This run uses the ASAP7 PDK with modified .lib files. The gates' delay, capacitance and power values were changed, so the results differ from those of the original ASAP7. The other PDK files (.lef, .gds, wire RC) are unchanged.

==> src/rtl/id_stage_if.sv <==
// Bundle between fetch/write-back drivers and the decode stage.
// The decode stage uses the slave modport; whoever feeds it uses master.
interface id_stage_if #(
    parameter int WIDTH = 32
);
    // fetch side
    logic [31:0]      instruction;
    logic [WIDTH-1:0] PC;
    logic             stall;
    logic             flush;

    // register-file write-back port
    logic             wb_en;
    logic [4:0]       wb_addr;
    logic [WIDTH-1:0] wb_data;

    // decoded outputs
    logic [WIDTH-1:0] id_pc;
    logic             valid;
    logic [4:0]       rs1_addr;
    logic [4:0]       rs2_addr;
    logic [4:0]       rd_addr;
    logic [WIDTH-1:0] rs1_data;
    logic [WIDTH-1:0] rs2_data;
    logic [WIDTH-1:0] imm;
    logic [2:0]       funct3;
    logic             funct7_5;
    logic             reg_write;
    logic             mem_read;
    logic             mem_write;
    logic             branch;
    logic             jump;
    logic             alu_src;
    logic             mem_to_reg;
    logic [1:0]       alu_op;
    logic             illegal;

    modport master (
        output instruction, PC, stall, flush, wb_en, wb_addr, wb_data,
        input  id_pc, valid, rs1_addr, rs2_addr, rd_addr, rs1_data, rs2_data,
               imm, funct3, funct7_5, reg_write, mem_read, mem_write, branch,
               jump, alu_src, mem_to_reg, alu_op, illegal
    );

    modport slave (
        input  instruction, PC, stall, flush, wb_en, wb_addr, wb_data,
        output id_pc, valid, rs1_addr, rs2_addr, rd_addr, rs1_data, rs2_data,
               imm, funct3, funct7_5, reg_write, mem_read, mem_write, branch,
               jump, alu_src, mem_to_reg, alu_op, illegal
    );
endinterface

==> src/rtl/id_stage.sv <==
// Instruction-decode stage: IF/ID pipeline register with stall/flush,
// RV32I-style control decode, immediate generation and a 32-entry
// register file with a write-through bypass on the read ports.
// All outputs are combinational from the IF/ID register and the file.
module id_stage #(
    parameter int WIDTH = 32
) (
    input  logic     clk,
    input  logic     rst,
    id_stage_if.slave bus
);
    localparam logic [31:0] NOP_INSTR = 32'h0000_0013;

    localparam logic [6:0] OP_R      = 7'b0110011;
    localparam logic [6:0] OP_I_ALU  = 7'b0010011;
    localparam logic [6:0] OP_LOAD   = 7'b0000011;
    localparam logic [6:0] OP_STORE  = 7'b0100011;
    localparam logic [6:0] OP_BRANCH = 7'b1100011;
    localparam logic [6:0] OP_LUI    = 7'b0110111;
    localparam logic [6:0] OP_AUIPC  = 7'b0010111;
    localparam logic [6:0] OP_JAL    = 7'b1101111;
    localparam logic [6:0] OP_JALR   = 7'b1100111;

    logic [31:0]      ifid_instr;
    logic [WIDTH-1:0] ifid_pc;
    logic             ifid_valid;

    logic [WIDTH-1:0] regs [32];

    logic             wb_fire;
    logic [6:0]       opcode;

    logic             dec_reg_write;
    logic             dec_mem_read;
    logic             dec_mem_write;
    logic             dec_branch;
    logic             dec_jump;
    logic             dec_alu_src;
    logic             dec_mem_to_reg;
    logic             dec_illegal;
    logic [1:0]       dec_alu_op;
    logic [WIDTH-1:0] dec_imm;

    assign wb_fire = bus.wb_en && (bus.wb_addr != 5'd0);
    assign opcode  = ifid_instr[6:0];

    // IF/ID register: flush beats stall beats load; a flushed slot keeps the PC.
    always_ff @(posedge clk or posedge rst) begin
        if (rst) begin
            ifid_instr <= NOP_INSTR;
            ifid_pc    <= '0;
            ifid_valid <= 1'b0;
        end else if (bus.flush) begin
            ifid_instr <= NOP_INSTR;
            ifid_pc    <= bus.PC;
            ifid_valid <= 1'b0;
        end else if (!bus.stall) begin
            ifid_instr <= bus.instruction;
            ifid_pc    <= bus.PC;
            ifid_valid <= 1'b1;
        end
    end

    // Register file write port; x0 is never written, independent of stall/flush.
    always_ff @(posedge clk or posedge rst) begin
        if (rst) begin
            for (int i = 0; i < 32; i++) begin
                regs[i] <= '0;
            end
        end else if (wb_fire) begin
            regs[bus.wb_addr] <= bus.wb_data;
        end
    end

    // Operand reads: x0 is hard zero, a same-cycle write to the read address bypasses storage.
    always_comb begin
        bus.rs1_data = regs[ifid_instr[19:15]];
        bus.rs2_data = regs[ifid_instr[24:20]];
        if (ifid_instr[19:15] == 5'd0) begin
            bus.rs1_data = '0;
        end else if (wb_fire && (bus.wb_addr == ifid_instr[19:15])) begin
            bus.rs1_data = bus.wb_data;
        end
        if (ifid_instr[24:20] == 5'd0) begin
            bus.rs2_data = '0;
        end else if (wb_fire && (bus.wb_addr == ifid_instr[24:20])) begin
            bus.rs2_data = bus.wb_data;
        end
    end

    // Opcode decode into raw controls and the format-specific immediate.
    always_comb begin
        dec_reg_write  = 1'b0;
        dec_mem_read   = 1'b0;
        dec_mem_write  = 1'b0;
        dec_branch     = 1'b0;
        dec_jump       = 1'b0;
        dec_alu_src    = 1'b0;
        dec_mem_to_reg = 1'b0;
        dec_illegal    = 1'b0;
        dec_alu_op     = 2'b00;
        dec_imm        = '0;
        unique case (opcode)
            OP_R: begin
                dec_reg_write = 1'b1;
                dec_alu_op    = 2'b10;
            end
            OP_I_ALU: begin
                dec_reg_write = 1'b1;
                dec_alu_src   = 1'b1;
                dec_alu_op    = 2'b11;
                dec_imm       = {{(WIDTH-12){ifid_instr[31]}}, ifid_instr[31:20]};
            end
            OP_LOAD: begin
                dec_reg_write  = 1'b1;
                dec_mem_read   = 1'b1;
                dec_mem_to_reg = 1'b1;
                dec_alu_src    = 1'b1;
                dec_imm        = {{(WIDTH-12){ifid_instr[31]}}, ifid_instr[31:20]};
            end
            OP_STORE: begin
                dec_mem_write = 1'b1;
                dec_alu_src   = 1'b1;
                dec_imm       = {{(WIDTH-12){ifid_instr[31]}},
                                 ifid_instr[31:25], ifid_instr[11:7]};
            end
            OP_BRANCH: begin
                dec_branch = 1'b1;
                dec_alu_op = 2'b01;
                dec_imm    = {{(WIDTH-12){ifid_instr[31]}}, ifid_instr[7],
                              ifid_instr[30:25], ifid_instr[11:8], 1'b0};
            end
            OP_LUI, OP_AUIPC: begin
                dec_reg_write = 1'b1;
                dec_alu_src   = 1'b1;
                dec_imm       = {{(WIDTH-32){ifid_instr[31]}}, ifid_instr[31:12], 12'b0};
            end
            OP_JAL: begin
                dec_reg_write = 1'b1;
                dec_jump      = 1'b1;
                dec_alu_src   = 1'b1;
                dec_imm       = {{(WIDTH-20){ifid_instr[31]}}, ifid_instr[19:12],
                                 ifid_instr[20], ifid_instr[30:21], 1'b0};
            end
            OP_JALR: begin
                dec_reg_write = 1'b1;
                dec_jump      = 1'b1;
                dec_alu_src   = 1'b1;
                dec_imm       = {{(WIDTH-12){ifid_instr[31]}}, ifid_instr[31:20]};
            end
            default: begin
                dec_illegal = 1'b1;
            end
        endcase
    end

    // Output stage: every control is qualified by valid so bubbles and reset are inert.
    always_comb begin
        bus.id_pc      = ifid_pc;
        bus.valid      = ifid_valid;
        bus.rs1_addr   = ifid_instr[19:15];
        bus.rs2_addr   = ifid_instr[24:20];
        bus.rd_addr    = ifid_instr[11:7];
        bus.funct3     = ifid_instr[14:12];
        bus.funct7_5   = ifid_instr[30];
        bus.imm        = dec_imm;
        bus.reg_write  = dec_reg_write  & ifid_valid;
        bus.mem_read   = dec_mem_read   & ifid_valid;
        bus.mem_write  = dec_mem_write  & ifid_valid;
        bus.branch     = dec_branch     & ifid_valid;
        bus.jump       = dec_jump       & ifid_valid;
        bus.alu_src    = dec_alu_src    & ifid_valid;
        bus.mem_to_reg = dec_mem_to_reg & ifid_valid;
        bus.illegal    = dec_illegal    & ifid_valid;
        bus.alu_op     = dec_alu_op     & {2{ifid_valid}};
    end
endmodule

==> src/flat_wrapper.sv <==
// flat-port wrapper written by rule: the top's interface ports become plain ports
module id_stage_flat 
#(
    parameter int WIDTH = 32
)
  (clk, rst, bus_instruction, bus_PC, bus_stall, bus_flush, bus_wb_en, bus_wb_addr, bus_wb_data, bus_id_pc, bus_valid, bus_rs1_addr, bus_rs2_addr, bus_rd_addr, bus_rs1_data, bus_rs2_data, bus_imm, bus_funct3, bus_funct7_5, bus_reg_write, bus_mem_read, bus_mem_write, bus_branch, bus_jump, bus_alu_src, bus_mem_to_reg, bus_alu_op, bus_illegal);
  id_stage_if #(.WIDTH(WIDTH)) bus_i ();
  input  logic clk;
  input  logic rst;
  input wire logic [$bits(bus_i.instruction)-1:0] bus_instruction;
  input wire logic [$bits(bus_i.PC)-1:0] bus_PC;
  input wire logic [$bits(bus_i.stall)-1:0] bus_stall;
  input wire logic [$bits(bus_i.flush)-1:0] bus_flush;
  input wire logic [$bits(bus_i.wb_en)-1:0] bus_wb_en;
  input wire logic [$bits(bus_i.wb_addr)-1:0] bus_wb_addr;
  input wire logic [$bits(bus_i.wb_data)-1:0] bus_wb_data;
  output wire logic [$bits(bus_i.id_pc)-1:0] bus_id_pc;
  output wire logic [$bits(bus_i.valid)-1:0] bus_valid;
  output wire logic [$bits(bus_i.rs1_addr)-1:0] bus_rs1_addr;
  output wire logic [$bits(bus_i.rs2_addr)-1:0] bus_rs2_addr;
  output wire logic [$bits(bus_i.rd_addr)-1:0] bus_rd_addr;
  output wire logic [$bits(bus_i.rs1_data)-1:0] bus_rs1_data;
  output wire logic [$bits(bus_i.rs2_data)-1:0] bus_rs2_data;
  output wire logic [$bits(bus_i.imm)-1:0] bus_imm;
  output wire logic [$bits(bus_i.funct3)-1:0] bus_funct3;
  output wire logic [$bits(bus_i.funct7_5)-1:0] bus_funct7_5;
  output wire logic [$bits(bus_i.reg_write)-1:0] bus_reg_write;
  output wire logic [$bits(bus_i.mem_read)-1:0] bus_mem_read;
  output wire logic [$bits(bus_i.mem_write)-1:0] bus_mem_write;
  output wire logic [$bits(bus_i.branch)-1:0] bus_branch;
  output wire logic [$bits(bus_i.jump)-1:0] bus_jump;
  output wire logic [$bits(bus_i.alu_src)-1:0] bus_alu_src;
  output wire logic [$bits(bus_i.mem_to_reg)-1:0] bus_mem_to_reg;
  output wire logic [$bits(bus_i.alu_op)-1:0] bus_alu_op;
  output wire logic [$bits(bus_i.illegal)-1:0] bus_illegal;
  assign bus_i.instruction = bus_instruction;
  assign bus_i.PC = bus_PC;
  assign bus_i.stall = bus_stall;
  assign bus_i.flush = bus_flush;
  assign bus_i.wb_en = bus_wb_en;
  assign bus_i.wb_addr = bus_wb_addr;
  assign bus_i.wb_data = bus_wb_data;
  assign bus_id_pc = bus_i.id_pc;
  assign bus_valid = bus_i.valid;
  assign bus_rs1_addr = bus_i.rs1_addr;
  assign bus_rs2_addr = bus_i.rs2_addr;
  assign bus_rd_addr = bus_i.rd_addr;
  assign bus_rs1_data = bus_i.rs1_data;
  assign bus_rs2_data = bus_i.rs2_data;
  assign bus_imm = bus_i.imm;
  assign bus_funct3 = bus_i.funct3;
  assign bus_funct7_5 = bus_i.funct7_5;
  assign bus_reg_write = bus_i.reg_write;
  assign bus_mem_read = bus_i.mem_read;
  assign bus_mem_write = bus_i.mem_write;
  assign bus_branch = bus_i.branch;
  assign bus_jump = bus_i.jump;
  assign bus_alu_src = bus_i.alu_src;
  assign bus_mem_to_reg = bus_i.mem_to_reg;
  assign bus_alu_op = bus_i.alu_op;
  assign bus_illegal = bus_i.illegal;
  id_stage #(.WIDTH(WIDTH)) u_core (.clk(clk), .rst(rst), .bus(bus_i));
endmodule
==> config.mk <==
export PLATFORM = asap7
export DESIGN_NAME = id_stage_flat
export DESIGN_NICKNAME = d
export VERILOG_FILES = /design/src/rtl/id_stage_if.sv /design/src/rtl/id_stage.sv /design/src/flat_wrapper.sv
export SDC_FILE = /design/constraint.sdc
export NUM_CORES = 2
export LEC_CHECK = 0
export BUFFER_PORTS_ARGS = -buffer_cell BUFx4_ASAP7_75t_R
export CORE_MARGIN = 1.5
export CORE_UTILIZATION = 42
export CORNER = TC
export CTS_CLUSTER_DIAMETER = 20
export CTS_CLUSTER_SIZE = 28
export DETAILED_ROUTE_END_ITERATION = 7
export SLEW_MARGIN = 0
export SYNTH_ARGS = -nofsm -noshare
export SYNTH_HDL_FRONTEND = slang
export SYNTH_SLANG_ARGS = --single-unit
export TC_NLDM_LIB_FILES = /design/modified/asap7sc7p5t_AO_RVT_TT_nldm_211120.lib /design/modified/asap7sc7p5t_INVBUF_RVT_TT_nldm_220122.lib /design/modified/asap7sc7p5t_OA_RVT_TT_nldm_211120.lib /design/modified/asap7sc7p5t_SIMPLE_RVT_TT_nldm_211120.lib /design/modified/asap7sc7p5t_SEQ_RVT_TT_nldm_220123.lib
==> constraint.sdc <==
# times in ps, capacitances in fF
create_clock -name clk -period 7150 [get_ports clk]
set_clock_uncertainty 15 [all_clocks]
set_input_delay 1430 -clock clk [delete_from_list [all_inputs] [get_ports clk]]
set_output_delay 1430 -clock clk [all_outputs]
set_load 0.5 [all_outputs]
==> asap7_excerpts/config.mk <==
# From asap7/config.mk (excerpt)
# The design's config.mk overrides what is set with ?=.
export DONT_USE_CELLS          = *x1p*_ASAP7* *xp*_ASAP7*
export DONT_USE_CELLS          += SDF* ICG*
export MIN_ROUTING_LAYER       ?= M2
export MIN_CLK_ROUTING_LAYER   ?= M4
export MAX_ROUTING_LAYER       ?= M7
==> asap7_excerpts/tech.lef <==
# From asap7/lef/asap7_tech_1x_201209.lef (excerpt)
LAYER M1
  TYPE ROUTING ;
  DIRECTION VERTICAL ;
  PITCH 0.036 ;
  WIDTH 0.018 ;
END M1
LAYER M2
  TYPE ROUTING ;
  DIRECTION HORIZONTAL ;
  WIDTH 0.018 ;
  PITCH 0.045 0.036 ;
END M2
LAYER M3
  TYPE ROUTING ;
  DIRECTION VERTICAL ;
  PITCH 0.036 ;
  WIDTH 0.018 ;
END M3
LAYER M4
  TYPE ROUTING ;
  DIRECTION HORIZONTAL ;
  PITCH 0.048 ;
  WIDTH 0.024 ;
END M4
LAYER M5
  TYPE ROUTING ;
  DIRECTION VERTICAL ;
  PITCH 0.048 ;
  WIDTH 0.024 ;
END M5
LAYER M6
  TYPE ROUTING ;
  DIRECTION HORIZONTAL ;
  PITCH 0.064 ;
  WIDTH 0.032 ;
END M6
LAYER M7
  TYPE ROUTING ;
  DIRECTION VERTICAL ;
  PITCH 0.064 ;
  WIDTH 0.032 ;
  TYPE ROUTING ;
  DIRECTION VERTICAL ;
END M7
# From asap7/lef/asap7sc7p5t_28_R_1x_220121a.lef (excerpt)
SITE asap7sc7p5t
  CLASS CORE ;
  SIZE 0.054 BY 0.270 ;
END asap7sc7p5t
==> asap7_excerpts/setRC.tcl <==
# From asap7/setRC.tcl (excerpt)
# Resistance in kohm and capacitance in fF, per um of wire. Final timing uses extracted values instead.
set_layer_rc -layer M2 -resistance 4.62311E-02 -capacitance 1.84542E-01
set_layer_rc -layer M3 -resistance 3.63251E-02 -capacitance 1.53955E-01
set_layer_rc -layer M4 -resistance 2.03083E-02 -capacitance 1.89434E-01
set_layer_rc -layer M5 -resistance 1.93005E-02 -capacitance 1.71593E-01
set_layer_rc -layer M6 -resistance 1.18619E-02 -capacitance 1.76146E-01
set_layer_rc -layer M7 -resistance 1.25311E-02 -capacitance 1.47030E-01
set_wire_rc -signal -resistance 3.23151E-02 -capacitance 1.73323E-01
set_wire_rc -clock -resistance 5.13971E-02 -capacitance 1.44549E-01
==> asap7_excerpts/modified/cells.lib <==
/* modified .lib: these are not the original PDK's values */
/* An excerpt, not the whole library; the values are the modified ones that the flow read. Cells:
   for some kinds of gate, the type with the most total area after synthesis. Some cells of the
   worst setup path after synthesis are included. Some of that path's arcs have their delay table,
   with only the index points near the path's slews and loads. Where several tables fit an arc's
   edges, the slowest sets its delay; tables that set no delay on this path are left out. The other
   tables are samples, cut to their first index points. Units and nominal conditions, the same in
   each file, are given once. Everything else is left out. */
/* /design/modified/asap7sc7p5t_AO_RVT_TT_nldm_211120.lib (modified) */
library (asap7sc7p5t_AO_RVT_TT_nldm_211120) {
  delay_model : table_lookup;
  capacitive_load_unit (1,ff);
  leakage_power_unit : "1pW";
  time_unit : "1ps";
  voltage_unit : "1V";
  input_threshold_pct_fall : 50;
  input_threshold_pct_rise : 50;
  nom_voltage : 0.7;
  output_threshold_pct_fall : 50;
  output_threshold_pct_rise : 50;
  slew_lower_threshold_pct_fall : 10;
  slew_lower_threshold_pct_rise : 10;
  slew_upper_threshold_pct_fall : 90;
  slew_upper_threshold_pct_rise : 90;
  lu_table_template (delay_template_7x7_x1) {
    variable_1 : input_net_transition;
    variable_2 : total_output_net_capacitance;
  }
  cell (AO21x1_ASAP7_75t_R) {
    area : 0.08748;
    leakage_power () {
      value : 95.8531;
    }
    pin (Y) {
      direction : output;
      function : "(A1 * A2) + (B)";
    }
    pin (A1) {
      direction : input;
      capacitance : 0.550465;
      rise_capacitance : 0.550465;
      fall_capacitance : 0.542004;
    }
    pin (A2) {
      direction : input;
      capacitance : 0.56432;
      rise_capacitance : 0.56432;
      fall_capacitance : 0.563914;
    }
    pin (B) {
      direction : input;
      capacitance : 0.56503;
      rise_capacitance : 0.558865;
      fall_capacitance : 0.56503;
    }
  }
  cell (AO22x2_ASAP7_75t_R) {
    area : 0.1458;
    pin (Y) {
      direction : output;
      function : "(A1 * A2) + (B1 * B2)";
      timing () {
        related_pin : "B2";
        timing_sense : positive_unate;
        timing_type : combinational;
        when : "(!A1 * A2 * B1)";
        cell_fall (delay_template_7x7_x1) {
          index_1 ("5, 10");
          index_2 ("1.44, 2.88");
          values ( \
            "17.1831, 19.5873", \
            "18.1787, 20.577" \
          );
        }
      }
    }
    pin (A1) {
      direction : input;
      capacitance : 0.505092;
      rise_capacitance : 0.505092;
      fall_capacitance : 0.504057;
    }
    pin (A2) {
      direction : input;
      capacitance : 0.553091;
      rise_capacitance : 0.546595;
      fall_capacitance : 0.553091;
    }
    pin (B1) {
      direction : input;
      capacitance : 0.540648;
      rise_capacitance : 0.540648;
      fall_capacitance : 0.532367;
    }
    pin (B2) {
      direction : input;
      capacitance : 0.579042;
      rise_capacitance : 0.579012;
      fall_capacitance : 0.579042;
    }
  }
}
/* /design/modified/asap7sc7p5t_INVBUF_RVT_TT_nldm_220122.lib (modified) */
library (asap7sc7p5t_INVBUF_RVT_TT_nldm_211120) {
  lu_table_template (delay_template_7x7_x1) {
    variable_1 : input_net_transition;
    variable_2 : total_output_net_capacitance;
  }
  cell (BUFx2_ASAP7_75t_R) {
    area : 0.0729;
    leakage_power () {
      value : 166.44;
    }
    pin (Y) {
      direction : output;
      function : "A";
    }
    pin (A) {
      direction : input;
      capacitance : 0.544965;
      rise_capacitance : 0.544965;
      fall_capacitance : 0.544915;
    }
  }
  cell (BUFx6f_ASAP7_75t_R) {
    area : 0.1458;
    pin (Y) {
      direction : output;
      function : "A";
      timing () {
        related_pin : "A";
        timing_sense : positive_unate;
        timing_type : combinational;
        cell_fall (delay_template_7x7_x1) {
          index_1 ("5, 10");
          index_2 ("2.88, 5.76, 11.52");
          values ( \
            "12.0504, 13.7593, 16.6167", \
            "13.4412, 15.1515, 18.0147" \
          );
        }
      }
    }
    pin (A) {
      direction : input;
      capacitance : 1.22693;
      rise_capacitance : 1.22572;
      fall_capacitance : 1.22693;
    }
  }
  cell (INVx1_ASAP7_75t_R) {
    area : 0.04374;
    leakage_power () {
      value : 81.3425;
    }
    pin (Y) {
      direction : output;
      function : "!A";
      timing () {
        related_pin : "A";
        timing_sense : negative_unate;
        timing_type : combinational;
        cell_rise (delay_template_7x7_x1) {
          index_1 ("5, 10");
          index_2 ("0.72, 1.44, 2.88");
          values ( \
            "6.42365, 9.15236, 14.4852", \
            "8.0904, 10.8028, 16.101" \
          );
        }
      }
    }
    pin (A) {
      direction : input;
      capacitance : 0.502142;
      rise_capacitance : 0.502142;
      fall_capacitance : 0.501914;
    }
  }
}
/* /design/modified/asap7sc7p5t_OA_RVT_TT_nldm_211120.lib (modified) */
library (asap7sc7p5t_OA_RVT_TT_nldm_211120) {
  lu_table_template (delay_template_7x7_x1) {
    variable_1 : input_net_transition;
    variable_2 : total_output_net_capacitance;
  }
  power_lut_template (power_template_7x7_x1) {
    variable_1 : input_transition_time;
    variable_2 : total_output_net_capacitance;
  }
  cell (OA211x2_ASAP7_75t_R) {
    area : 0.11664;
    pin (Y) {
      direction : output;
      function : "(A1 * B * C) + (A2 * B * C)";
      timing () {
        related_pin : "C";
        timing_sense : positive_unate;
        timing_type : combinational;
        when : "(A1 * A2 * B)";
        cell_fall (delay_template_7x7_x1) {
          index_1 ("10, 20");
          index_2 ("1.44, 2.88, 5.76");
          values ( \
            "27.8265, 30.763, 35.3999", \
            "30.3149, 33.2482, 37.8636" \
          );
        }
      }
    }
    pin (A1) {
      direction : input;
      capacitance : 0.375831;
      rise_capacitance : 0.372005;
      fall_capacitance : 0.375831;
    }
    pin (A2) {
      direction : input;
      capacitance : 0.398019;
      rise_capacitance : 0.397821;
      fall_capacitance : 0.398019;
    }
    pin (B) {
      direction : input;
      capacitance : 0.303235;
      rise_capacitance : 0.303235;
      fall_capacitance : 0.298413;
    }
    pin (C) {
      direction : input;
      capacitance : 0.31143;
      rise_capacitance : 0.31143;
      fall_capacitance : 0.304809;
    }
  }
  cell (OA21x2_ASAP7_75t_R) {
    area : 0.10206;
    leakage_power () {
      value : 152.927;
    }
    pin (Y) {
      direction : output;
      function : "(A1 * B) + (A2 * B)";
      internal_power () {
        related_pin : "B";
        when : "(!A1 * A2)";
        rise_power (power_template_7x7_x1) {
          index_1 ("5, 10");
          index_2 ("1.44, 2.88");
          values ( \
            "0.156185, 0.163733", \
            "0.152855, 0.160175" \
          );
        }
      }
    }
    pin (A1) {
      direction : input;
      capacitance : 0.427107;
      rise_capacitance : 0.421302;
      fall_capacitance : 0.427107;
    }
    pin (A2) {
      direction : input;
      capacitance : 0.450366;
      rise_capacitance : 0.449621;
      fall_capacitance : 0.450366;
    }
    pin (B) {
      direction : input;
      capacitance : 0.440944;
      rise_capacitance : 0.440944;
      fall_capacitance : 0.435135;
    }
  }
}
/* /design/modified/asap7sc7p5t_SIMPLE_RVT_TT_nldm_211120.lib (modified) */
library (asap7sc7p5t_SIMPLE_RVT_TT_nldm_211120) {
  lu_table_template (delay_template_7x7_x1) {
    variable_1 : input_net_transition;
    variable_2 : total_output_net_capacitance;
  }
  power_lut_template (power_template_7x7_x1) {
    variable_1 : input_transition_time;
    variable_2 : total_output_net_capacitance;
  }
  cell (AND2x2_ASAP7_75t_R) {
    area : 0.08748;
    leakage_power () {
      value : 151.284;
    }
    pin (Y) {
      direction : output;
      function : "(A * B)";
      timing () {
        related_pin : "A";
        timing_sense : positive_unate;
        timing_type : combinational;
        cell_rise (delay_template_7x7_x1) {
          index_1 ("5, 10");
          index_2 ("1.44, 2.88, 5.76");
          values ( \
            "22.7611, 26.9582, 34.2503", \
            "24.1799, 28.3643, 35.6845" \
          );
        }
      }
    }
    pin (A) {
      direction : input;
      capacitance : 0.338328;
      rise_capacitance : 0.338328;
      fall_capacitance : 0.329072;
    }
    pin (B) {
      direction : input;
      capacitance : 0.368425;
      rise_capacitance : 0.368217;
      fall_capacitance : 0.368425;
    }
  }
  cell (NAND2x1_ASAP7_75t_R) {
    area : 0.08748;
    leakage_power () {
      value : 73.9008;
    }
    pin (Y) {
      direction : output;
      function : "(!A) + (!B)";
      timing () {
        related_pin : "A";
        timing_sense : negative_unate;
        timing_type : combinational;
        cell_rise (delay_template_7x7_x1) {
          index_1 ("5, 10");
          index_2 ("0.72, 1.44, 2.88");
          values ( \
            "7.05643, 9.07208, 13.0035", \
            "8.2229, 10.3047, 14.223" \
          );
        }
      }
      internal_power () {
        related_pin : "B";
        rise_power (power_template_7x7_x1) {
          index_1 ("5, 10, 20");
          index_2 ("0.72, 1.44");
          values ( \
            "0.267575, 0.278219", \
            "0.257048, 0.265388", \
            "0.246635, 0.25298" \
          );
        }
      }
    }
    pin (A) {
      direction : input;
      capacitance : 0.673324;
      rise_capacitance : 0.673324;
      fall_capacitance : 0.6487;
    }
    pin (B) {
      direction : input;
      capacitance : 0.673425;
      rise_capacitance : 0.672413;
      fall_capacitance : 0.673425;
    }
  }
  cell (NOR2x1_ASAP7_75t_R) {
    area : 0.08748;
    leakage_power () {
      value : 68.1121;
    }
    pin (Y) {
      direction : output;
      function : "(!A * !B)";
    }
    pin (A) {
      direction : input;
      capacitance : 0.911238;
      rise_capacitance : 0.877006;
      fall_capacitance : 0.911238;
    }
    pin (B) {
      direction : input;
      capacitance : 0.925634;
      rise_capacitance : 0.925634;
      fall_capacitance : 0.923386;
    }
  }
  cell (NOR2x2_ASAP7_75t_R) {
    area : 0.1458;
    pin (Y) {
      direction : output;
      function : "(!A * !B)";
      timing () {
        related_pin : "B";
        timing_sense : negative_unate;
        timing_type : combinational;
        cell_rise (delay_template_7x7_x1) {
          index_1 ("20, 40, 80");
          index_2 ("2.88, 5.76");
          values ( \
            "17.2908, 23.5307", \
            "22.1354, 30.1849", \
            "28.6539, 39.6023" \
          );
        }
      }
    }
    pin (A) {
      direction : input;
      capacitance : 1.75702;
      rise_capacitance : 1.695;
      fall_capacitance : 1.75702;
    }
    pin (B) {
      direction : input;
      capacitance : 1.86626;
      rise_capacitance : 1.86626;
      fall_capacitance : 1.8596;
    }
  }
  cell (OR3x1_ASAP7_75t_R) {
    area : 0.08748;
    leakage_power () {
      value : 128.422;
    }
    pin (Y) {
      direction : output;
      function : "(A) + (B) + (C)";
    }
    pin (A) {
      direction : input;
      capacitance : 0.461377;
      rise_capacitance : 0.461377;
      fall_capacitance : 0.459741;
    }
    pin (B) {
      direction : input;
      capacitance : 0.431388;
      rise_capacitance : 0.42256;
      fall_capacitance : 0.431388;
    }
    pin (C) {
      direction : input;
      capacitance : 0.431611;
      rise_capacitance : 0.421959;
      fall_capacitance : 0.431611;
    }
  }
  cell (OR5x1_ASAP7_75t_R) {
    area : 0.11664;
    pin (Y) {
      direction : output;
      function : "(A) + (B) + (C) + (D) + (E)";
      timing () {
        related_pin : "E";
        timing_sense : positive_unate;
        timing_type : combinational;
        cell_fall (delay_template_7x7_x1) {
          index_1 ("5, 10, 20");
          index_2 ("0.72, 1.44, 2.88");
          values ( \
            "43.6111, 47.9864, 54.9406", \
            "44.6689, 49.009, 56.0034", \
            "46.4782, 50.8233, 57.812" \
          );
        }
      }
    }
    pin (A) {
      direction : input;
      capacitance : 0.402996;
      rise_capacitance : 0.402996;
      fall_capacitance : 0.401932;
    }
    pin (B) {
      direction : input;
      capacitance : 0.36634;
      rise_capacitance : 0.357362;
      fall_capacitance : 0.36634;
    }
    pin (C) {
      direction : input;
      capacitance : 0.365045;
      rise_capacitance : 0.355809;
      fall_capacitance : 0.365045;
    }
    pin (D) {
      direction : input;
      capacitance : 0.365536;
      rise_capacitance : 0.356492;
      fall_capacitance : 0.365536;
    }
    pin (E) {
      direction : input;
      capacitance : 0.394636;
      rise_capacitance : 0.384937;
      fall_capacitance : 0.394636;
    }
  }
  cell (TIEHIx1_ASAP7_75t_R) {
    area : 0.04374;
    leakage_power () {
      value : 0.727771;
    }
    pin (H) {
      direction : output;
      function : "1";
    }
  }
  cell (XNOR2x1_ASAP7_75t_R) {
    area : 0.17496;
    pin (Y) {
      direction : output;
      function : "(A * B) + (!A * !B)";
      timing () {
        related_pin : "B";
        timing_sense : positive_unate;
        timing_type : combinational;
        when : "A";
        cell_fall (delay_template_7x7_x1) {
          index_1 ("5, 10");
          index_2 ("0.72, 1.44");
          values ( \
            "10.9309, 12.4743", \
            "12.0809, 13.606" \
          );
        }
      }
    }
    pin (A) {
      direction : input;
      capacitance : 1.58034;
      rise_capacitance : 1.54581;
      fall_capacitance : 1.58034;
    }
    pin (B) {
      direction : input;
      capacitance : 1.577;
      rise_capacitance : 1.56566;
      fall_capacitance : 1.577;
    }
  }
  cell (XNOR2x2_ASAP7_75t_R) {
    area : 0.16038;
    leakage_power () {
      value : 248.364;
    }
    pin (Y) {
      direction : output;
      function : "(A * B) + (!A * !B)";
    }
    pin (A) {
      direction : input;
      capacitance : 1.01156;
      rise_capacitance : 1.00713;
      fall_capacitance : 1.01156;
    }
    pin (B) {
      direction : input;
      capacitance : 0.977962;
      rise_capacitance : 0.977962;
      fall_capacitance : 0.869201;
    }
  }
}
/* /design/modified/asap7sc7p5t_SEQ_RVT_TT_nldm_220123.lib (modified) */
library (asap7sc7p5t_SEQ_RVT_TT_nldm_220123) {
  lu_table_template (delay_template_7x7) {
    variable_1 : input_net_transition;
    variable_2 : total_output_net_capacitance;
  }
  power_lut_template (passive_power_template_7x1) {
    variable_1 : input_transition_time;
  }
  cell (DFFASRHQNx1_ASAP7_75t_R) {
    area : 0.37908;
    leakage_power () {
      value : 256.814;
    }
    pin (QN) {
      direction : output;
      function : "IQN";
      timing () {
        related_pin : "CLK";
        timing_sense : non_unate;
        timing_type : rising_edge;
        cell_rise (delay_template_7x7) {
          index_1 ("5, 10, 20");
          index_2 ("0.72, 1.44");
          values ( \
            "55.3889, 60.9904", \
            "57.2516, 62.8512", \
            "60.8754, 66.4938" \
          );
        }
      }
    }
    pin (CLK) {
      direction : input;
      capacitance : 0.328658;
      rise_capacitance : 0.328658;
      fall_capacitance : 0.327378;
      internal_power () {
        when : "(!D * !RESETN * !SETN * !QN)";
        rise_power (passive_power_template_7x1) {
          index_1 ("5, 10");
          values ( \
            "0.283035, 0.279954" \
          );
        }
      }
    }
    pin (D) {
      direction : input;
      capacitance : 0.398792;
      rise_capacitance : 0.398792;
      fall_capacitance : 0.396716;
    }
    pin (RESETN) {
      direction : input;
      capacitance : 0.525251;
      rise_capacitance : 0.525251;
      fall_capacitance : 0.5235;
    }
    pin (SETN) {
      direction : input;
      capacitance : 0.766409;
      rise_capacitance : 0.76484;
      fall_capacitance : 0.766409;
    }
    ff (IQN,IQNN) {
      clear : "!SETN";
      clocked_on : "CLK";
      next_state : "!D";
      preset : "!RESETN";
    }
  }
}
# results with the modified .lib
Word level (Yosys, flattened, before mapping)

Index checks and enable logic that the tools add are counted.

Register bits: 1,089
Bits of input ports: 106
Output and inout port bits: 158
Word-level logic and storage cells: 103

Order comparisons: 4
Equality and inequality tests: 12
Mux-type cells: 28
Bitwise gates (word level): 11
Reductions and logical operators: 13

Operators by type and width:

| kind                                                       | count |
|---|---|
| bitwise mux 1024 bit                                       | 1 |
| 2-to-1 mux 32 bit                                          | 13 |
| binary-select mux 32 bit (select 5 bit)                    | 2 |
| demux 32 bit (select 5 bit)                                | 1 |
| case mux 32 bit (5 select lines)                           | 1 |
| == test 7 x 6 -> 1 bit, second input constant              | 3 |
| == test 7 bit, second input constant                       | 3 |
| >= comparator 6 bit, second input constant                 | 3 |
| inverter 5 -> 6 bit                                        | 3 |
| == test 7 x 5 -> 1 bit, second input constant              | 2 |
| OR reduction 7 bit                                         | 2 |
| == test 5 bit                                              | 2 |
| zero test 5 bit                                            | 2 |
| 2-to-1 mux 1 bit                                           | 9 |
| OR reduction 9 bit                                         | 1 |
| AND 1 bit                                                  | 7 |
| == test 7 x 2 -> 1 bit, second input constant              | 1 |
| less-than comparator 6 x 1 -> 1 bit, second input constant | 1 |
| case mux 2 bit (3 select lines)                            | 1 |
| nonzero test 5 bit                                         | 1 |
| logical AND 1 bit                                          | 4 |
| OR reduction 2 bit                                         | 2 |
| OR reduction 3 bit                                         | 1 |
| AND 2 bit                                                  | 1 |
| != test 2 x 1 -> 1 bit, second input constant              | 1 |

Depth between registers and ports, before layout

Word-level depth: 6
Gate-level depth with buffers: 10
Gate-level depth less buffers: 6

Worst setup path before layout

Ideal clock, no wire load.

Path kind: input -> output
From: input bus_wb_addr[2]
To: output bus_rs1_data[19]
Arrival time: 1,613.5 ps
Required time: 5,705.0 ps
Setup slack: 4,091.5 ps
Stages: 8
Buffers on the path: 2
Cell sequence: BUFx6f -> XNOR2x1 -> OR5x1 -> NOR2x2 -> NOR2x2 -> BUFx3 -> OA211x2 -> AO22x2

Cells in the longest elaborated chain, start to end: 5
Elaborated cells on any way between the ends: 6
Classes of those cells: eq/ne (1); mux (2); reduce/logical (3)

RTL lines:

| element               | RTL line           | source |
|---|---|---|
| start: declaration    | flat_wrapper.sv:15 | `input wire logic [$bits(bus_i.wb_addr)-1:0] bus_wb_addr;` |
| nonzero test 5 bit    | id_stage.sv:44     | `assign wb_fire = bus.wb_en && (bus.wb_addr != 5'd0);` |
| logical AND 1 bit     | id_stage.sv:44     |  |
| logical AND 1 bit (*) | id_stage.sv:81     | `end else if (wb_fire && (bus.wb_addr == ifid_instr[19:15])) begin` |
| 2-to-1 mux 32 bit (*) | id_stage.sv:81     |  |
| 2-to-1 mux 32 bit (*) | id_stage.sv:79     | `if (ifid_instr[19:15] == 5'd0) begin` |
| end: declaration      | flat_wrapper.sv:22 | `output wire logic [$bits(bus_i.rs1_data)-1:0] bus_rs1_data;` |

Every way passes the cells marked *; elsewhere a longest branch is shown, timed or not.

Worst setup path in the final report

From: input bus_wb_addr[2]
To: output bus_rs2_data[22]

Cells in the longest elaborated chain, start to end: 5
Elaborated cells on any way between the ends: 6
Classes of those cells: eq/ne (1); mux (2); reduce/logical (3)

RTL lines:

| element               | RTL line           | source |
|---|---|---|
| nonzero test 5 bit    | id_stage.sv:44     |  |
| logical AND 1 bit     | id_stage.sv:44     |  |
| logical AND 1 bit (*) | id_stage.sv:86     | `end else if (wb_fire && (bus.wb_addr == ifid_instr[24:20])) begin` |
| 2-to-1 mux 32 bit (*) | id_stage.sv:86     |  |
| 2-to-1 mux 32 bit (*) | id_stage.sv:84     | `if (ifid_instr[24:20] == 5'd0) begin` |
| end: declaration      | flat_wrapper.sv:23 | `output wire logic [$bits(bus_i.rs2_data)-1:0] bus_rs2_data;` |

Marks and branches as above.

Use of the excerpt's cells after synthesis

Cells by type:

| cell             | count | area of all instances (µm²) |
|---|---|---|
| DFFASRHQNx1      | 1,057 | 400.688 |
| NAND2x1          | 1,497 | 130.958 |
| OA21x2           | 1,075 | 109.714 |
| OA211x2          | 709   | 82.698 |
| AO21x1           | 641   | 56.075 |
| BUFx2            | 735   | 53.582 |
| OR3x1            | 385   | 33.680 |
| AND2x2           | 304   | 26.594 |
| INVx1            | 465   | 20.339 |
| NOR2x1           | 38    | 3.324 |
| BUFx6f           | 9     | 1.312 |
| XNOR2x2          | 6     | 0.962 |
| OR5x1            | 7     | 0.816 |
| XNOR2x1          | 4     | 0.700 |
| NOR2x2           | 4     | 0.583 |
| AO22x2           | 1     | 0.146 |
| TIEHIx1          | 1     | 0.044 |
| other types (23) | 562   | 63.190 |
| all cells        | 7,500 | 985.404 |

Slew, load and delay along the worst setup path after synthesis

Ideal clock, no wire load.

Path kind: input -> output
Input arrival: 1,430.0 ps

Arc by arc:

| cell    | arc     | transitions  | input transition (ps) | fanout | load (fF) | arc delay (ps) | arrival at the output (ps) |
|---|---|---|---|---|---|---|---|
| BUFx6f  | A -> Y  | fall -> fall | 0.0                   | 10     | 5.75      | 12.4           | 1,442.4 |
| XNOR2x1 | B -> Y  | fall -> fall | 8.5                   | 1      | 0.39      | 11.1           | 1,453.4 |
| OR5x1   | E -> Y  | fall -> fall | 7.5                   | 3      | 2.72      | 54.7           | 1,508.1 |
| NOR2x2  | B -> Y  | fall -> rise | 29.2                  | 9      | 5.33      | 25.5           | 1,533.7 |
| NOR2x2  | A -> Y  | rise -> fall | 33.9                  | 2      | 1.19      | 17.4           | 1,551.0 |
| BUFx3   | A -> Y  | fall -> fall | 16.6                  | 10     | 4.93      | 19.5           | 1,570.5 |
| OA211x2 | C -> Y  | fall -> fall | 12.0                  | 1      | 0.58      | 26.6           | 1,597.1 |
| AO22x2  | B2 -> Y | fall -> fall | 9.1                   | 1      | 0.50      | 16.4           | 1,613.5 |

Arrival time: 1,613.5 ps
Required time: 5,705.0 ps
Setup slack: 4,091.5 ps

# results with the modified .lib
==> results.toml <==
[critical_path]
required_ps = 5705
crit_type = "input port to output pin"
startpoint_type = "input port"
arrival_ps = 1948
cp_cell_sequence = "BUFx4 > XNOR2x2 > OR5x1 > NOR2x2 > NOR2x2 > AND2x2 > AO32x1 > BUFx4"
crit_path_top_delay_cell = "NOR2x2"
endpoint_kind = "output pin"
crit_fanout = 35
crit_path_max_incr_delay_ps = 150

[sta]
tightestPinTransition_ps = 414
fin_setup_tns_ps = 0
fmax_ghz = 0.295
rsz0062_at_grt = "no"
finalCritPeriodShare = 0.475
whs_ps = 46.6
setup_viol = 0
maxSlewViolCount = 132
min_period_ps = 3393
slew-limit-headroom = -0.293
finalHoldViolations = 0

[routing]
num_vias = 80195
first_pass_iters = 7
route.m3.wl_um = 16400
m2_length_um = 11400
antenna_left = 0
drt_iter0_drc = 2146
routed_via_density = 9.29
wl_m4_um = 5040
drt-total-wl_um = 33900
routedWlPerCell_um = 3.92
drc = 0

[placed_design]
place_hpwl_um = 18900
place_inst = 8583
portBuffers = 263
gp_congestion = 0.591

[power]
p_int_uw = 385
max-vdd-ir-drop_mv = 0.287
p_sw_uw = 143
combPwrFrac = 0.351
switching_share = 0.271
power_frac_clock = 0.194
power_density_nw_per_um2 = 507
pwr-share-seq = 0.455
power_leakage_nw = 718
total_power_uw = 529

[yosys]
async_flop_share = 1.00
synth-simple-area-share = 0.218
synthFlopType = "DFFASRHQNx1"
avgSynthCellArea_sq_um = 0.131
yosys.cell_types.count = 40
synthXorXnorAreaFrac = 0.00169
synth_comb_area_leader = "compound AO/OA/AOI/OAI gates"
synth_compound_area_frac = 0.292
yosys_warnings = 1
syn_inst = 7500
synth-adder-area-share = 0
ys_ff_latch = 1057
syn_area_sq_um = 985
synth-seq-area-share = 0.407

[floorplanning]
die_w_um = 51.4
num_io_pins = 264
initial_utilization = 0.424
core_sq_um = 2330
die_y_um = 51.4
die-area_sq_um = 2650
num_rows = 178

[clock_network]
tritoncts = "built"
hold_buffers = 0
cts_setup_buffers = 0
root_buffer = "BUFx16f"
cts_sinks = 1057
clock_path_buffers = 3
cts_resized = 0
path_clk_slew_ps = 14
cts_buffers = 43
htreeDepth = 2
clk_latency_ps = 72

[global_route]
grt_pass1_wl_um = 46500
grt_pass1_vias = 66376
grt_max_degree = 210
grt_overflow = 0
grt_usage = 0.146

[final_layout]
multiInputGateArea_sq_um = 504
final_nets = 8290
n_antenna_cell = 0
seq_area_sq_um = 401
fin_cells = 8633
syn2layout_area_growth_pct = 5.96
drive_above_1_share = 0.319
num-fill-cells = 11761

[status]
violations = "max-slew violations"
status = "finished, violations left"

[job]
maxCapViolCount = 0

[worst_hold_path]
worstHoldPathType = "register to register"
==> layout by cell type (no fill, tap or decap), types with 4 or more instances in the layout <==
cell / n
XNOR2x1: 4
OA33x2: 5
NOR2x1: 38
BUFx6f: 23
AO33x2: 6
BUFx24: 41
AO32x1: 65
BUFx4: 263
AOI22x1: 25
OR5x1: 7
BUFx3: 94
TIEHIx1: 1057
AO221x1: 33
OA211x2: 709
AOI21x1: 44
OR2x2: 24
AND4x1: 4
AO21x1: 641
INVx1: 458
AO222x2: 8
AOI211x1: 8
XNOR2x2: 6
OR3x1: 385
AND2x2: 304
OR4x1: 19
OAI21x1: 25
INVx2: 4
BUFx16f: 5
OAI22x1: 39
NOR2x2: 4
DFFASRHQNx1: 1057
OA22x2: 30
AND3x1: 161
OA21x2: 1075
INVx4: 6
NAND2x1: 1497
==> power groups by stage <==
stage,Clock [mW],Combinational (mW),Sequential (mW)
detailed placement,0,0.182,0.244
CTS,0.102,0.183,0.241
global placement,0,0.181,0.244
finish,0.103,0.186,0.241
floorplan,0,0.161,0.249
global route,0.107,0.193,0.243
==> worst paths after layout <==
kind / from / to / slack [ps] / cells past startpoint
setup / recovery: bus_wb_addr[2] / bus_rs2_data[22] / 3757 / 8
hold / removal: u_core.regs[387]$_DFFE_PP0P_ / u_core.regs[387]$_DFFE_PP0P_ / 47 / 2
setup reg to reg: u_core.ifid_instr[17]$_DFFE_PP0P_ / u_core.ifid_instr[17]$_DFFE_PP0P_ / 6730 / 7
hold reg to reg: u_core.regs[387]$_DFFE_PP0P_ / u_core.regs[387]$_DFFE_PP0P_ / 47 / 2
max in group asynchronous: rst / u_core.regs[264]$_DFFE_PP0P_ / 5420 / 5
min in group asynchronous: rst / u_core.bus.id_pc[29]$_DFFE_PP0P_ / 1358 / 2
==> flip-flops by register name, summed over array words and instances, names as in the netlist <==
name,flops
u_core.bus.valid,1
u_core.bus.id_pc,32
u_core.regs,992
u_core.ifid_instr,32
==> per-stage QoR <==
stage / cell area [sq um] / util / setup WS [ps]
6_report: 1040 / 0.449 / 3757
2_1_floorplan: 1030 / - / 3012
4_1_cts: 1040 / 0.449 / 3784
3_3_place_gp: 1020 / 0.440 / 3791
3_5_place_dp: 1020 / 0.440 / 3784
5_1_grt: 1040 / 0.449 / 3767
==> cell usage after synthesis, types with 39 or more instances <==
library cell	number	share of area
BUFx2	735	0.054
AO21x1	641	0.057
OR3x1	385	0.034
DFFASRHQNx1	1057	0.41
AO32x1	65	0.0077
OA21x2	1075	0.11
AND3x1	161	0.014
INVx1	465	0.021
NAND2x1	1497	0.13
AND2x2	304	0.027
AOI21x1	44	0.0052
OA211x2	709	0.084
BUFx3	53	0.0047
OAI22x1	39	0.0058
==> cell type report <==
cell class / count / share of cell area
clock buffers: 44 / 0.0179
clock inverters: 4 / 0.000852
inverters: 468 / 0.0199
multi-input cells: 5173 / 0.483
flip-flops and latches: 1057 / 0.384
well taps: 446 / 0.0125
tie cells: 1057 / 0.0443
repair buffers: 384 / 0.0380
==> routing by layer <==
metal | global-route usage | vias up | part of all wire
M1 | - | 25938 | -
M2 | 0.340 | 46349 | 0.34
M3 | 0.301 | 7351 | 0.49
M4 | 0.0474 | 532 | 0.15
M5 | 0.0258 | 15 | 0.028
M6 | 0.000413 | 10 | 0.00035
M7 | 0.00131 | - | 0.0011
==> kinds of logic after synthesis <==
logic type	Yosys count
flops	1057
simple gates	2447
other cells	1
buf+inv	1269
compound gates	2716
xor+xnor	10
==> worst max-delay path, delay by kind of cell <==
kind                   cells  cell delay (ps)
AND/OR/NAND/NOR            4              408
buffers and inverters      2               41
AO/OA/AOI/OAI              1               23
XOR/XNOR                   1               22
No activity file was read; power rests on OpenSTA's default activity.
